## src/rtl/biquad8_loader_pkg.sv

```systemverilog
// biquad8_loader_pkg
//   Shared definitions for the biquad8 coefficient loader: FSM state encoding,
//   biquad8 register offsets, control-register bit positions, the control words
//   the loader writes, and the layout of one program RAM entry.
package biquad8_loader_pkg;

    typedef enum logic [2:0] {
        ST_IDLE,
        ST_BYP_ENTER,   // bypass-on write in flight (safe-bypass builds only)
        ST_FETCH,       // program RAM read issued
        ST_LATCH,       // RAM data valid, entry handed to the write engine
        ST_WRITE,       // entry write in flight
        ST_ARM,         // bus idle for one cycle, commit write launched
        ST_COMMIT,      // commit write in flight
        ST_DONE
    } state_e;

    // biquad8 register map
    localparam logic [6:0] REG_CTRL    = 7'h00;
    localparam logic [6:0] REG_FIR     = 7'h04;
    localparam logic [6:0] REG_IIR     = 7'h08;
    localparam logic [6:0] REG_INC     = 7'h0C;
    localparam logic [6:0] REG_POLEFIR = 7'h10;

    // REG_CTRL bit positions
    localparam int CTRL_UPDATE     = 0;
    localparam int CTRL_BYP_VAL    = 16;
    localparam int CTRL_BYP_APPLY  = 23;
    localparam int CTRL_MASK_APPLY = 31;

    // Bypass apply with value 0: filter held in local bypass.
    localparam logic [31:0] BYP_ENTER_WORD = 32'h0080_0000;
    // Bypass apply with value 1 plus update: leave bypass and load new set at once.
    localparam logic [31:0] BYP_EXIT_WORD  = 32'h0081_0001;

    localparam logic [3:0] SEL_ALL    = 4'hF;
    localparam logic [3:0] SEL_UPDATE = 4'b0001;
    localparam logic [3:0] SEL_BYP    = 4'b0101;

    typedef struct packed {
        logic [6:0]  adr;
        logic [31:0] dat;
    } prog_entry_t;

endpackage

```

## src/rtl/biquad8_wb_single_write.sv

```systemverilog
// biquad8_wb_single_write
//   Single-beat WISHBONE write engine with response timeout. A start pulse
//   captures address/data/select and raises cyc/stb/we on the next edge; they
//   drop on the edge after ack, err, rty, timeout or abort.
// Ports:
//   wb_clk_i, wb_rst_n_i   clock, asynchronous active-low reset
//   start                  launch a write (only issued while idle)
//   abort                  drop the cycle immediately
//   adr, dat, sel          write parameters, sampled with start
//   ok                     write acknowledged this cycle
//   fail                   err/rty/timeout this cycle
//   wb_*                   WISHBONE master signals
module biquad8_wb_single_write #(
    parameter int TIMEOUT = 255
) (
    input  logic        wb_clk_i,
    input  logic        wb_rst_n_i,
    input  logic        start,
    input  logic        abort,
    input  logic [6:0]  adr,
    input  logic [31:0] dat,
    input  logic [3:0]  sel,
    output logic        ok,
    output logic        fail,
    output logic        wb_cyc_o,
    output logic        wb_stb_o,
    output logic        wb_we_o,
    output logic [6:0]  wb_adr_o,
    output logic [31:0] wb_dat_o,
    output logic [3:0]  wb_sel_o,
    input  logic        wb_ack_i,
    input  logic        wb_err_i,
    input  logic        wb_rty_i
);

    // Timer counts completed cycles with cyc high; the last allowed cycle is
    // TIMEOUT-1, so cyc stays up for exactly TIMEOUT cycles without a response.
    localparam logic [15:0] TMO_LAST = 16'(TIMEOUT - 1);

    logic        cyc_q;
    logic [15:0] tmr_q;
    logic [6:0]  adr_q;
    logic [31:0] dat_q;
    logic [3:0]  sel_q;
    logic        tmo_hit;

    assign tmo_hit = (tmr_q == TMO_LAST);
    // A late ack in the final timeout cycle still counts as success.
    assign ok   = cyc_q & wb_ack_i & ~wb_err_i & ~wb_rty_i;
    assign fail = cyc_q & (wb_err_i | wb_rty_i | (tmo_hit & ~wb_ack_i));

    // NOTE: sequential state uses non-blocking assignments so every register
    // samples pre-edge values regardless of block ordering.
    always_ff @(posedge wb_clk_i or negedge wb_rst_n_i) begin
        if (!wb_rst_n_i) begin
            cyc_q <= 1'b0;
            tmr_q <= '0;
            adr_q <= '0;
            dat_q <= '0;
            sel_q <= '0;
        end else if (start) begin
            cyc_q <= 1'b1;
            tmr_q <= '0;
            adr_q <= adr;
            dat_q <= dat;
            sel_q <= sel;
        end else if (cyc_q) begin
            if (abort || ok || fail) begin
                cyc_q <= 1'b0;
            end
            tmr_q <= tmr_q + 16'd1;
        end
    end

    assign wb_cyc_o = cyc_q;
    assign wb_stb_o = cyc_q;
    assign wb_we_o  = cyc_q;
    assign wb_adr_o = adr_q;
    assign wb_dat_o = dat_q;
    assign wb_sel_o = sel_q;

endmodule

```

## src/rtl/biquad8_coeff_loader.sv

```systemverilog
// biquad8_coeff_loader
//   WISHBONE master that programs one biquad8 slot from a coefficient program
//   in block RAM: one single-beat write per (adr, dat) entry, then a commit
//   write to REG_CTRL. Reports done with a sticky error status.
//   Optional feature macro: BQ_LOADER_SAFE_BYPASS_EN -- when defined, a bypass
//   enter write precedes the entries and the commit also leaves bypass.
// Ports:
//   wb_clk_i, wb_rst_n_i     clock, asynchronous active-low reset
//   start_i, base_i, count_i start pulse, first entry, number of entries
//   abort_i                  terminate the running sequence with error
//   busy_o, done_o           sequence active, one-cycle completion pulse
//   err_o, err_idx_o         sticky error of last sequence, failing index
//   prog_adr_o, prog_en_o    program RAM read port, data one cycle later
//   prog_dat_i               {adr[6:0], dat[31:0]}
//   wb_*                     WISHBONE master to the biquad register space
module biquad8_coeff_loader
    import biquad8_loader_pkg::*;
#(
    parameter int          PROG_ADDR_BITS = 8,
    parameter int          TIMEOUT        = 255,
    parameter logic [31:0] UPDATE_WORD    = 32'h0000_0001
) (
    input  logic                      wb_clk_i,
    input  logic                      wb_rst_n_i,
    input  logic                      start_i,
    input  logic [PROG_ADDR_BITS-1:0] base_i,
    input  logic [PROG_ADDR_BITS:0]   count_i,
    input  logic                      abort_i,
    output logic                      busy_o,
    output logic                      done_o,
    output logic                      err_o,
    output logic [PROG_ADDR_BITS:0]   err_idx_o,
    output logic [PROG_ADDR_BITS-1:0] prog_adr_o,
    output logic                      prog_en_o,
    input  logic [38:0]               prog_dat_i,
    output logic                      wb_cyc_o,
    output logic                      wb_stb_o,
    output logic                      wb_we_o,
    output logic [6:0]                wb_adr_o,
    output logic [31:0]               wb_dat_o,
    output logic [3:0]                wb_sel_o,
    input  logic                      wb_ack_i,
    input  logic                      wb_err_i,
    input  logic                      wb_rty_i
);

    localparam int IW = PROG_ADDR_BITS + 1;

`ifdef BQ_LOADER_SAFE_BYPASS_EN
    localparam logic [31:0] COMMIT_WORD = BYP_EXIT_WORD;
    localparam logic [3:0]  COMMIT_SEL  = SEL_BYP;
`else
    localparam logic [31:0] COMMIT_WORD = UPDATE_WORD;
    localparam logic [3:0]  COMMIT_SEL  = SEL_UPDATE;
`endif

    state_e                    state_q, state_d;
    logic [PROG_ADDR_BITS-1:0] ptr_q;
    logic [IW-1:0]             idx_q;
    logic [IW-1:0]             cnt_q;
    logic                      err_q;
    logic [IW-1:0]             err_idx_q;

    logic                      wr_go;
    logic [6:0]                wr_adr;
    logic [31:0]               wr_dat;
    logic [3:0]                wr_sel;
    logic                      wr_ok;
    logic                      wr_fail;
    logic                      accept;
    logic                      entry_done;
    logic                      seq_err;
    logic                      last_entry;
    prog_entry_t               entry;

    assign entry      = prog_entry_t'(prog_dat_i);
    assign last_entry = ((idx_q + IW'(1)) == cnt_q);

    // NOTE: every signal driven here gets a default first, so no path through
    // the case statement can leave one unassigned and infer a latch.
    always_comb begin
        state_d    = state_q;
        wr_go      = 1'b0;
        wr_adr     = REG_CTRL;
        wr_dat     = COMMIT_WORD;
        wr_sel     = COMMIT_SEL;
        accept     = 1'b0;
        entry_done = 1'b0;
        seq_err    = 1'b0;

        case (state_q)
            ST_IDLE: begin
                if (start_i) begin
                    accept = 1'b1;
`ifdef BQ_LOADER_SAFE_BYPASS_EN
                    wr_go   = 1'b1;
                    wr_dat  = BYP_ENTER_WORD;
                    wr_sel  = SEL_BYP;
                    state_d = ST_BYP_ENTER;
`else
                    if (count_i == '0) begin
                        wr_go   = 1'b1;
                        state_d = ST_COMMIT;
                    end else begin
                        state_d = ST_FETCH;
                    end
`endif
                end
            end

            ST_BYP_ENTER: begin
                if (abort_i || wr_fail) begin
                    seq_err = 1'b1;
                    state_d = ST_DONE;
                end else if (wr_ok) begin
                    state_d = (cnt_q == '0) ? ST_ARM : ST_FETCH;
                end
            end

            ST_FETCH: begin
                if (abort_i) begin
                    seq_err = 1'b1;
                    state_d = ST_DONE;
                end else begin
                    state_d = ST_LATCH;
                end
            end

            ST_LATCH: begin
                if (abort_i) begin
                    seq_err = 1'b1;
                    state_d = ST_DONE;
                end else begin
                    wr_go   = 1'b1;
                    wr_adr  = entry.adr;
                    wr_dat  = entry.dat;
                    wr_sel  = SEL_ALL;
                    state_d = ST_WRITE;
                end
            end

            // Abort is tested before ack so a simultaneous ack still reports
            // this entry as the failing index.
            ST_WRITE: begin
                if (abort_i || wr_fail) begin
                    seq_err = 1'b1;
                    state_d = ST_DONE;
                end else if (wr_ok) begin
                    entry_done = 1'b1;
                    state_d    = last_entry ? ST_ARM : ST_FETCH;
                end
            end

            // One idle bus cycle between the last entry and the commit write.
            ST_ARM: begin
                if (abort_i) begin
                    seq_err = 1'b1;
                    state_d = ST_DONE;
                end else begin
                    wr_go   = 1'b1;
                    state_d = ST_COMMIT;
                end
            end

            ST_COMMIT: begin
                if (abort_i || wr_fail) begin
                    seq_err = 1'b1;
                    state_d = ST_DONE;
                end else if (wr_ok) begin
                    state_d = ST_DONE;
                end
            end

            ST_DONE: state_d = ST_IDLE;

            default: state_d = ST_IDLE;
        endcase
    end

    always_ff @(posedge wb_clk_i or negedge wb_rst_n_i) begin
        if (!wb_rst_n_i) begin
            state_q   <= ST_IDLE;
            ptr_q     <= '0;
            idx_q     <= '0;
            cnt_q     <= '0;
            err_q     <= 1'b0;
            err_idx_q <= '0;
        end else begin
            state_q <= state_d;
            if (accept) begin
                ptr_q     <= base_i;
                idx_q     <= '0;
                cnt_q     <= count_i;
                err_q     <= 1'b0;
                err_idx_q <= '0;
            end
            // Pointer wraps naturally modulo 2^PROG_ADDR_BITS.
            if (entry_done) begin
                ptr_q <= ptr_q + PROG_ADDR_BITS'(1);
                idx_q <= idx_q + IW'(1);
            end
            if (seq_err) begin
                err_q     <= 1'b1;
                err_idx_q <= idx_q;
            end
        end
    end

    assign busy_o     = (state_q != ST_IDLE);
    assign done_o     = (state_q == ST_DONE);
    assign prog_en_o  = (state_q == ST_FETCH);
    assign prog_adr_o = ptr_q;
    assign err_o      = err_q;
    assign err_idx_o  = err_idx_q;

    biquad8_wb_single_write #(
        .TIMEOUT (TIMEOUT)
    ) u_wr (
        .wb_clk_i   (wb_clk_i),
        .wb_rst_n_i (wb_rst_n_i),
        .start      (wr_go),
        .abort      (abort_i),
        .adr        (wr_adr),
        .dat        (wr_dat),
        .sel        (wr_sel),
        .ok         (wr_ok),
        .fail       (wr_fail),
        .wb_cyc_o   (wb_cyc_o),
        .wb_stb_o   (wb_stb_o),
        .wb_we_o    (wb_we_o),
        .wb_adr_o   (wb_adr_o),
        .wb_dat_o   (wb_dat_o),
        .wb_sel_o   (wb_sel_o),
        .wb_ack_i   (wb_ack_i),
        .wb_err_i   (wb_err_i),
        .wb_rty_i   (wb_rty_i)
    );

endmodule

```

## config.mk

```make
export PLATFORM = ihp-sg13g2
export DESIGN_NAME = biquad8_coeff_loader
export DESIGN_NICKNAME = d
export VERILOG_FILES = /design/src/rtl/biquad8_loader_pkg.sv /design/src/rtl/biquad8_wb_single_write.sv /design/src/rtl/biquad8_coeff_loader.sv
export SDC_FILE = /design/constraint.sdc
export NUM_CORES = 1
export LEC_CHECK = 0
export BUFFER_PORTS_ARGS = -buffer_cell sg13g2_buf_4
export CAP_MARGIN = 20
export CORE_MARGIN = 18
export CORE_UTILIZATION = 54
export DETAILED_ROUTE_END_ITERATION = 7
export GPL_TIMING_DRIVEN = 1
export PLACE_DENSITY = 0.82
export SLEW_MARGIN = 20
export SYNTH_ARGS = -nofsm -noshare
export SYNTH_HDL_FRONTEND = slang
export SYNTH_SLANG_ARGS = --single-unit
```

## constraint.sdc

```tcl
create_clock -name wb_clk_i -period 1.6 [get_ports wb_clk_i]
set_input_delay 0.16 -clock wb_clk_i [delete_from_list [all_inputs] [get_ports wb_clk_i]]
set_output_delay 0.16 -clock wb_clk_i [all_outputs]
set_load 0.05 [all_outputs]
```

== Word level (Yosys, flattened, before mapping) ==
Cells that the tools add are included.

* Equality and inequality tests: 13
* Reduce and logical (&&, ||, !) cells: 14
* $add $sub $neg: 3
* Multiplexer cells: 44
* Bitwise gates (word level): 10

{| class="wikitable"
|+ Operator list
! cell !! count
|-
| 2-to-1 mux 32 bit || 2
|-
| 2-to-1 mux 3 bit || 11
|-
| 2-to-1 mux 16 bit || 2
|-
| 2-to-1 mux 9 bit || 3
|-
| case mux 3 bit (8 select lines) || 1
|-
| logical NOT 9 bit || 2
|-
| adder 16 x 1 -> 16 bit, second input constant || 1
|-
| == test 16 x 8 -> 1 bit, second input constant || 1
|-
| 2-to-1 mux 1 bit || 16
|-
| 2-to-1 mux 8 bit || 2
|-
| 2-to-1 mux 7 bit || 2
|-
| == test 3 bit, second input constant || 4
|-
| adder 9 x 1 -> 9 bit, second input constant || 1
|-
| == test 9 bit || 1
|-
| inequality test 3 x 2 -> 1 bit, second input constant || 3
|-
| adder 8 x 1 -> 8 bit, second input constant || 1
|-
| 2-to-1 mux 4 bit || 2
|-
| == test 3 x 2 -> 1 bit, second input constant || 2
|-
| nonzero test 2 bit || 3
|-
| OR reduction 3 bit || 2
|-
| AND 1 bit || 5
|-
| case mux 1 bit (2 select lines) || 2
|-
| AND reduction 4 bit || 1
|-
| == test 3 x 1 -> 1 bit, second input constant || 1
|-
| 8 further kinds || 13
|}

* Logic and storage cells: 95
* Flip-flop bits (word level): 99
* Output and inout bits: 67

== Logic depth before layout (Yosys ltp) ==
Gate-level depths: netlist of run 1.

* Depth after elaboration: 8
* Depth in mapped cells: 9
* Mapped depth without buffers: 6

== Hierarchy ==
From an unflattened synthesis of run 1, not the netlist that was laid out.

* Cell total of the unflattened synthesis: 506
* Area total of the unflattened synthesis: 9122.6 um2

{| class="wikitable"
|+ By module, submodules not included
! module !! cells each !! instances !! area each (um2)
|-
| biquad8_wb_single_write || 191 || 1 || 4568.7
|-
| biquad8_coeff_loader || 315 || 1 || 4554.0
|}

== Worst setup path before layout of run 1 ==
Ideal clock, no wire load.

* Path type: reg-to-reg
* Start point: register u_wr.cyc_q (netlist: u_wr.wb_cyc_o)
* End point: register u_wr.tmr_q[15]
* Setup time: 120 ps
* Required time: 1480 ps
* Period minus slack after synthesis: 1526 ps
* Data arrival time: 1406 ps
* Cell stages (with the launch flop): 10
* Setup slack: 74 ps
* Cell sequence: dfrbpq_1 > buf_8 > nand3_1 > buf_2 > nor4_2 > and4_1 > buf_8 > nand4_1 > xor2_1 > nor2_2

* Word-level cells in the longest chain between the ends: 1

{| class="wikitable"
|+ Ends and longest elaborated chain
! item !! line !! text
|-
| start, declared || biquad8_wb_single_write.sv:40 || <nowiki>logic cyc_q;</nowiki>
|-
| start signal, assigned || biquad8_wb_single_write.sv:56 || <nowiki>cyc_q <= 1'b0;</nowiki>
|-
| start signal, assigned || biquad8_wb_single_write.sv:62 || <nowiki>cyc_q <= 1'b1;</nowiki>
|-
| start signal, assigned || biquad8_wb_single_write.sv:69 || <nowiki>cyc_q <= 1'b0;</nowiki>
|-
| nonzero test 2 bit (no source line) || -- ||
|-
| end signal, assigned || biquad8_wb_single_write.sv:71 || <nowiki>tmr_q <= tmr_q + 16'd1;</nowiki>
|-
| end, declared || biquad8_wb_single_write.sv:41 || <nowiki>logic [15:0] tmr_q;</nowiki>
|}

No other way between the ends.
A chain may end at the register's enable or synchronous reset.

== Worst setup path in the final report of run 1 ==
* Start point: register state_q[2]
* End point: register u_wr.dat_q[13] (netlist: u_wr.wb_dat_o[13])

* Word-level cells in the longest chain between the ends: 3

{| class="wikitable"
|+ Ends and longest elaborated chain
! item !! line !! text
|-
| start, declared || biquad8_coeff_loader.sv:57 || <nowiki>state_e state_q, state_d;</nowiki>
|-
| start signal, assigned || biquad8_coeff_loader.sv:189 || <nowiki>state_q <= state_d;</nowiki>
|-
| == test 3 bit / == test 3 x 2 -> 1 bit (equally long branches) || biquad8_coeff_loader.sv:91 || <nowiki>case (state_q)</nowiki>
|-
| OR reduction 2 bit (no source line) || -- ||
|-
| case mux 1 bit (2 select lines) || biquad8_coeff_loader.sv:91 ||
|-
| end signal, assigned || biquad8_wb_single_write.sv:65 || <nowiki>dat_q <= dat;</nowiki>
|-
| end, declared || biquad8_wb_single_write.sv:43 || <nowiki>logic [31:0] dat_q;</nowiki>
|}

Several ways; a longest one is shown, not always the timed one.

==> flow_summary.toml, run 1 <==
[die]
io_pins = 130
fp.dieH_um = 164
num_rows = 33
die-area_um2 = 26800
core_um2 = 15900
die_w_um = 164
initial_core_util_pct = 55.5
nWellTaps = 0

[layout]
nets = 771
drive_above_1_share_pct = 22.1
final_common_cell = "buf_4"
final_cell_mix = "buf_4, dfrbpq_1, inv_1"
antenna_cells = 0
final_area_um2 = 11800
syn_to_final_growth_pct = 33.4

[setup_path]
cp_top_family = "buffers and inverters"
end_kind = "flop"
critPathBufInv = 5
cp_max_fo = 8
worstPathRequired_ps = 1820
critPathMaxStageDelay_ps = 230
worstSetupPathType = "flop to flop"
cpMostUsedCell = "buf_1"
slowest_stage = "dfrbpq_1"
crit_arrival_ps = 1670
worst_setup_path_start_kind = "flop"
path_cells = "buf_1 -> buf_1 -> nand2b_1 -> nor3_1 -> buf_1 -> buf_1 -> a22oi_1 -> inv_1"

[global_routing]
grt_pass1_vias = 4532
grtUsageTotal_pct = 10.2
grt_max_degree = 17
grt_overflow = 0
antenna_found_initial = 0
grt_pass1_wl_mm = 30.9

[timing]
clock_skew_ps = 4.40
slew-limit-headroom_pct = 85.7
worst_pin_slew_ps = 358
setup_slack_ps = 148
fmax_mhz = 689
fin_setup_tns_ps = 0
period_needed_ps = 1450
post-route-period-util_pct = 90.7
drv_fanout = 1
maxSlewViolCount = 0
hold_viol = 0
rsz0062_at_grt = "false"
finalSetupViolCount = 0
whs_ps = 14.1

[place]
portBuffers = 129
dpl.hpwl_mm = 15.0
place_area_um2 = 10700
gp_congestion = 0.515
dp_slack_ps = 162

[clock_tree]
clkSinkCount = 97
htreeDepth = 4
clock-root-buffer = "buf_4"
clock_latency_ps = 340
cts_made_buffers = 17
ctsLongestPathBuffers = 2
clk_pin_slew_ps = 40
cts_tree = "built"

[drt]
wl_per_cell_um = 28.0
drtAntennaViolNets = 0
drc = 0
first_pass_iters = 4
metal4_length_um = 998
wl_metal3_mm = 8.46
routed-via-count = 4422
vias_per_cell = 6.13
drt-initial-drc-count = 323
wl_mm = 20.2
wl_metal2_mm = 10.7

[yosys]
synth_nets = 571
syn-cell-area_um2 = 8810
avgSynthCellArea_um2 = 17.3
yosysSeqAreaShare_pct = 53.9
netlist_instances = 508
ys_types = 32
synth.top_cell.area_share_pct = 53.9
ys_seq_elements = 97
synth_area_leader_cell = "dfrbpq_1"
ys_warn_count = 1
synthTopCellsByArea = "dfrbpq_1, a22oi_1, mux2_1, inv_1, nor2_1"

[power]
p_total_mw = 9.84
pwr_density_cell_nw_per_um2 = 837
leakage_nw = 360
peakVddDrop_mv = 16.5

[min_path]
hp-class = "input pin to flop"

[run]
drv_cap = 0

[run_status]
status = "finished with violations"
violations = "fanout limit"
## sequential cells by signal (all words and copies together), names as in the netlist
name and flops:
u_wr.wb_dat_o 32, u_wr.tmr_q 16, cnt_q 9, err_idx_o 9
idx_q 9, prog_adr_o 8, u_wr.wb_adr_o 7, state_q 3
u_wr.wb_sel_o 2, err_o 1, u_wr.wb_cyc_o 1
## metal layers
metal / vias to the layer above / track usage, % / share of wire (%)
Metal5: - / 0 / 0
Metal4: 0 / 0.620 / 4.9
Metal3: 124 / 15.0 / 42
Metal2: 2072 / 26.8 / 53
Metal1: 2226 / - / -
## logic make-up (layout without fill, tap and decap cells)
family / count (synthesis) / in the layout / synth area share, %
AND/OR/NAND/NOR: 153 / 153 / 15.8
AO/OA/AOI/OAI: 112 / 112 / 13.7
flip-flops: 97 / 97 / 53.9
XOR/XNOR: 25 / 25 / 4.12
buffers and inverters: 102 / 315 / 8.63
multiplexers: 19 / 19 / 3.91
## area by class of cell
class	instances	area (µm²)
inverter	61	332
clock buffer	17	392
multi-input combinational	309	3310
clock inverter	15	81.6
sequential	97	4750
fill	652	4110
timing repair buffer	222	2890
## power breakdown
group	switching (mW)	total (mW)	internal, mW
Sequential	0.452	4.87	4.42
Clock	0.626	1.41	0.783
Combinational	2.14	3.56	1.42
Total	3.22	9.84	6.62
## worst register-to-register path, stage delays in order, from the launching register on
cell and delay, ps:
dfrbpq_1 230, buf_1 140, buf_1 120, nand2b_1 110, nor3_1 140, buf_1 200, buf_1 220, a22oi_1 120
inv_1 50
## synthesized netlist by cell type
library cell and n:
a21o_1 15, a21oi_1 10, a21oi_2 2, a221oi_1 7
a22oi_1 47, and2_1 15, and3_1 3, and4_1 4
buf_1 26, buf_2 6, buf_4 3, buf_8 6
dfrbpq_1 97, inv_1 61, mux2_1 19, nand2_1 23
nand2_2 1, nand2b_1 7, nand3_1 14, nand3b_1 1
nand4_1 10, nor2_1 39, nor2_2 1, nor2b_1 7
nor3_1 14, nor4_1 6, nor4_2 3, o21ai_1 31
or2_1 4, or4_1 1, xnor2_1 10, xor2_1 15
## worst paths after layout
check / startpoint / slack, ps / cells after the start / to
min in group asynchronous: wb_rst_n_i / 40 / 1 / prog_adr_o[5]
max in group asynchronous: wb_rst_n_i / 1020 / 3 / u_wr.wb_adr_o[3]
setup / recovery: state_q[2] / 150 / 8 / u_wr.wb_dat_o[13]
hold reg to reg: u_wr.wb_sel_o[0] / 310 / 1 / u_wr.wb_sel_o[0]
setup reg to reg: state_q[2] / 150 / 8 / u_wr.wb_dat_o[13]
hold / removal: prog_dat_i[25] / 10 / 3 / u_wr.wb_dat_o[25]
## stage by stage
stage | util (%) | instances
global route | 74.1 | 721
floorplan | - | 508
finish | 74.1 | 721
CTS | 73.1 | 712
global placement | 67.2 | 652
detailed placement | 67.2 | 652
## timing repair
| action | CTS | global route |
|---|---|---|
| setup buffers | 0 | 0 |
| endpoints found under the hold margin | 28 | 9 |
| gates resized for setup | 0 | 2 |
| hold buffers | 28 | 9 |
| endpoints found under the setup margin | 0 | 3 |
(Power assumes the default switching activity.)
==> run 2: changes to the inputs <==
PLACE_DENSITY = 0.91   (was 0.82)
clock period = 1.5 ns   (was 1.6 ns; I/O delays follow)
==> run 2 against run 1 <==
  * The run still ends with fanout limit unresolved
  * Count of clock-buffer cells in the layout did not move
  * Flip-flop and latch count did not move
  * Worst setup slack got worse by 80 ps
  * Sequential share of layout area fell by 0.73 points
  * Clock skew rose by 0.84 ps
  * Global-route usage rose by 0.071 points
  * Critical path depth fell by 1
  * Critical path type unchanged
==> flow_summary.toml, run 2 (same netlist as run 1, synthesis figures left out) <==
[die]
initial_core_util_pct = 55.5
die-area_um2 = 26800
nWellTaps = 0
fp.dieH_um = 164
die_w_um = 164
core_um2 = 15900
num_rows = 33
io_pins = 130

[place]
place_area_um2 = 10700
gp_congestion = 0.518
portBuffers = 129
dp_slack_ps = 73.2
dpl.hpwl_mm = 14.9

[global_routing]
grt_pass1_vias = 4544
grt_max_degree = 17
grt_pass1_wl_mm = 31.3
grt_overflow = 0
antenna_found_initial = 0
grtUsageTotal_pct = 10.3

[timing]
finalSetupViolCount = 0
whs_ps = 13.5
post-route-period-util_pct = 95.5
fin_setup_tns_ps = 0
period_needed_ps = 1430
maxSlewViolCount = 0
hold_viol = 0
setup_slack_ps = 68.0
worst_pin_slew_ps = 342
drv_fanout = 1
clock_skew_ps = 5.24
fmax_mhz = 698
slew-limit-headroom_pct = 86.4

[setup_path]
rr_worst_depth = 7
worst_setup_path_start_kind = "flop"
path_cells = "buf_1 -> nand4_1 -> o21ai_1 -> a22oi_1 -> a221oi_1 -> nand4_1 -> and4_1"
worstSetupPathType = "flop to flop"
critPathMaxStageDelay_ps = 260
slowest_stage = "a221oi_1"
crit_arrival_ps = 1650
r2r-end = "state_q[1]"
cpMostUsedCell = "nand4_1"
end_kind = "flop"
worstPathRequired_ps = 1710
rr_startpoint = "idx_q[2]"
cp_max_fo = 6
cp_top_family = "simple AND/OR/NAND/NOR gates"
critPathBufInv = 1
r2r_slack_ps = 70

[layout]
nFillCells = 568
nets = 787
final_cell_mix = "buf_4, dfrbpq_1, inv_1"
syn_to_final_growth_pct = 35.9
drive_above_1_share_pct = 22.8
largest_register_ffs = 32
antenna_cells = 0
final_common_cell = "buf_4"
final_area_um2 = 12000

[min_path]
hold_path.startpoint = "prog_dat_i[25]"
hp-class = "input pin to flop"
holdPathStages = 3
min_to = "u_wr.wb_dat_o[25]"

[drt]
wl_per_cell_um = 28.6
drt-initial-drc-count = 364
first_pass_iters = 5
drtAntennaViolNets = 0
vias_per_cell = 6.26
wl_mm = 21.1
drc = 0
routed-via-count = 4614

[power]
pwr_density_cell_nw_per_um2 = 884
p_total_mw = 10.6
leakage_nw = 365
peakVddDrop_mv = 12.2

[clock_tree]
cts_made_buffers = 17
clk_pin_slew_ps = 40
clock_latency_ps = 330
ctsLongestPathBuffers = 2
cts_tree = "built"
clkSinkCount = 97
htreeDepth = 4
clock-root-buffer = "buf_4"

[run_status]
status = "finished with violations"
violations = "fanout limit"

[run]
drv_cap = 0
run 2: cell count changes in the layout (fill, tap and decap cells not counted):
cell           before  now
buf_2               4    8
dfrbpq_1           97   95
buf_1              52   54
buf_4             130  132
nor4_1              6    5
dfrbpq_2            0    2
dlygate4sd3_1      37   45
nor4_2              3    4
run 2: worst max path at each step:
stage	start	end	slack [ps]	cells past startpoint
2_1_floorplan	u_wr.wb_cyc_o	u_wr.tmr_q[15]	80	9
3_3_place_gp	u_wr.tmr_q[0]	err_idx_o[6]	140	6
3_5_place_dp	u_wr.tmr_q[0]	err_idx_o[3]	70	6
4_1_cts	u_wr.tmr_q[0]	prog_adr_o[3]	50	7
5_1_grt	state_q[1]	u_wr.wb_adr_o[4]	-30	8
6_report	idx_q[2]	state_q[1]	70	7
run 2: report_power, final:
group	switching [mW]	internal [mW]
logic	2.32	1.53
registers	0.520	4.72
clock network	0.664	0.834
run 2: metal layers:
layer | up-vias | wire length (µm) | global-route usage [%]
Metal5 | - | 0 | 0
Metal4 | 0 | 1010 | 0.138
Metal3 | 191 | 8790 | 15.3
Metal2 | 2164 | 11300 | 27.2
Metal1 | 2259 | - | -
run 2: metrics by stage:
| step | utilization, % | instances |
|---|---|---|
| after floorplan | - | 508 |
| final | 75.5 | 737 |
| after CTS | 74.2 | 724 |
| after detailed placement | 67.5 | 656 |
| after global routing | 75.5 | 737 |
| after global placement | 67.5 | 656 |
run 2: tightest hold or removal path, stage by stage:
cell     delay (ps)
buf_4            60
a22oi_1          70
inv_1            40
run 2: final cells by class:
cell class / instances / area [µm²] / area share, %
sequential: 97 / 4760 / 39.7
multi-input combinational: 309 / 3320 / 27.7
timing repair buffer: 238 / 3100 / 25.9
clock buffer: 17 / 392 / 3.27
inverter: 61 / 332 / 2.77
clock inverter: 15 / 81.6 / 0.682
run 2: repair_timing:
action / in CTS / in global routing
setup endpoints to repair: 0 / 35
setup buffers: 0 / 4
resized for setup: 0 / 7
hold endpoints to repair: 36 / 9
hold buffers: 36 / 9
==> run 3: changes to the inputs <==
ABC_AREA = 1   (was unset)
CTS_CLUSTER_DIAMETER = 50   (was unset)
==> run 3 against run 2 <==
  * Highest routed layer is now Metal5
  * Flip-flop and latch count unchanged
  * Global-route usage grew 1.3 points
  * Largest power group unchanged
  * The run ends with fanout limit, setup timing unresolved
  * First-iteration DRC count rose by 33%
  * Critical path type unchanged
==> flow_summary.toml, run 3 <==
[run_status]
status = "finished with violations"
violations = "fanout limit, setup timing"

[die]
die-area_um2 = 26000
nWellTaps = 0
die_w_um = 161
initial_core_util_pct = 56.2
core_um2 = 15100
io_pins = 130
fp.dieH_um = 161
num_rows = 32

[layout]
final_common_cell = "buf_4"
nFillCells = 479
register_area_um2 = 4760
multiInputGateArea_um2 = 3120
largest_register_ffs = 32
antenna_cells = 0
final_cell_mix = "buf_4, nand2_1, inv_1"
nets = 863
drive_above_1_share_pct = 25.8
syn_to_final_growth_pct = 43.4

[drt]
wl_mm = 25.0
vias_per_cell = 6.46
drtAntennaViolNets = 0
routed-via-count = 5250
drt-initial-drc-count = 484
drc = 0
wl_per_cell_um = 30.8
first_pass_iters = 5

[yosys]
ys_types = 29
yosys-top-cells-count = "nand2_1, dfrbpq_1, inv_1, o21ai_1, nor2_1"
synth_most_common_cell = "nand2_1"
avgSynthCellArea_um2 = 15.4
synth.top_cell.area_share_pct = 56.0
netlist_instances = 550
synth_area_leader_cell = "dfrbpq_1"
synth_nets = 613
ys_warn_count = 1
yosysSeqAreaShare_pct = 56.0
syn-cell-area_um2 = 8480
synth_top_flop_cell = "dfrbpq_1"
ys_seq_elements = 97
synthTopCellsByArea = "dfrbpq_1, nand2_1, o21ai_1, inv_1, nor2_1"

[run]
drv_cap = 0

[global_routing]
grtUsageTotal_pct = 11.6
grt_overflow = 0
antenna_found_initial = 0
grt_pass1_wl_mm = 33.8
grt_pass1_vias = 4713
grt_max_degree = 17

[setup_path]
critPathMaxStageDelay_ps = 190
crit_arrival_ps = 1800
path_cells = "nand2_2 -> nor2b_2 -> nand2_2 -> nor2b_2 -> nand2_2 -> nor2_2 -> nand2b_2 -> nor2b_2 -> nand2_2 -> nor2b_2 -> nand2_2 -> nor3_2 -> and2_2 -> nor2_2 -> nor2_2"
end_kind = "flop"
cpMostUsedCell = "nand2_2"
worstSetupPathType = "flop to flop"
worst_setup_path_start_kind = "flop"
cp_top_family = "simple AND/OR/NAND/NOR gates"
slowest_stage = "dfrbpq_2"
cp_max_fo = 4
r2r_slack_ps = -80
worstPathRequired_ps = 1730
critPathBufInv = 0

[clock_tree]
cts_tree = "built"
ctsLongestPathBuffers = 2
clk_pin_slew_ps = 40
htreeDepth = 4
clkSinkCount = 97
cts_made_buffers = 17
clock-root-buffer = "buf_4"
clock_latency_ps = 340

[timing]
fmax_mhz = 634
maxSlewViolCount = 0
hold_viol = 0
period_needed_ps = 1580
rsz0062_at_grt = "true"
clock_skew_ps = 5.27
worst_pin_slew_ps = 355
post-route-period-util_pct = 105
finalSetupViolCount = 12
setup_slack_ps = -77.2
slew-limit-headroom_pct = 85.8
drv_fanout = 1

[power]
p_total_mw = 10.5
leakage_nw = 313
pwr_density_cell_nw_per_um2 = 862
peakVddDrop_mv = 16.5

[place]
dpl.hpwl_mm = 14.5
gp_congestion = 0.533
portBuffers = 129
dp_slack_ps = -60.5

[min_path]
hp-class = "input pin to flop"
-- run 3: cell count changes after synthesis, moves of 10 or more --
cell     change
nand2_1     +93
xor2_1      -11
a21o_1      -10
nand3_1     +10
inv_1       +24
buf_1       -13
a22oi_1     -43
o21ai_1     +47
and2_1      -14
mux2_1      -16
-- run 3: layout make-up --
type | instances | area share [%]
Inverter | 86 | 3.92
Sequential cell | 97 | 39.2
Timing Repair Buffer | 256 | 27.4
Clock inverter | 15 | 0.672
Clock buffer | 17 | 3.22
Multi-Input combinational cell | 342 | 25.6
-- run 3: worst min-delay path: stages --
cell     delay, ps
buf_4           60
a21oi_1         70
o21ai_1         50
-- run 3: report_power, final --
group,switching (mW),internal (mW)
clock network,0.698,0.836
registers,0.439,4.64
logic,2.42,1.44
-- run 3: per-layer routing --
layer	global-route usage (%)	vias to the layer above	wire, µm
Metal1	-	2334	-
Metal3	13.7	464	8410
Metal5	0	-	84
Metal2	33.9	2444	13100
Metal4	1.61	8	3410
-- run 3: per-stage QoR --
step	hold WS, ps	util, %	instances	instance area (µm²)	TNS (ps)
floorplan	247	-	550	8480	0
global placement	277	69.9	702	10600	0
detailed placement	281	69.9	702	10600	-119
CTS	0.135	78.2	785	11800	0
global route	11.9	80.5	813	12200	-4010
finish	26.8	80.5	813	12200	-368
-- run 3: final timing paths --
| path | startpoint | to | depth (start not counted) |
|---|---|---|---|
| hold / removal | base_i[0] | prog_adr_o[0] | 3 |
| max in group asynchronous | wb_rst_n_i | u_wr.wb_adr_o[0] | 4 |
| hold reg to reg | u_wr.wb_sel_o[0] | u_wr.wb_sel_o[0] | 1 |
| min in group asynchronous | wb_rst_n_i | u_wr.wb_dat_o[21] | 2 |
| setup reg to reg | u_wr.tmr_q[0] | u_wr.tmr_q[15] | 15 |
| setup / recovery | u_wr.tmr_q[0] | u_wr.tmr_q[15] | 15 |
-- run 3: cell families after synthesis --
group / share of synthesized area (%)
DFF: 56.0
xor gates and xnor gates: 1.88
AOI/OAI and AO/OA: 10.5
muxes: 0.642
buffers and inverters: 8.28
and+or+nand+nor: 22.6
-- run 3: repair_timing --
action	in CTS	in global routing
hold buffers	44	5
endpoints found under the setup margin	14	84
resized for setup	5	26
endpoints found under the hold margin	44	5
pin swaps	5	11
setup buffers	7	24
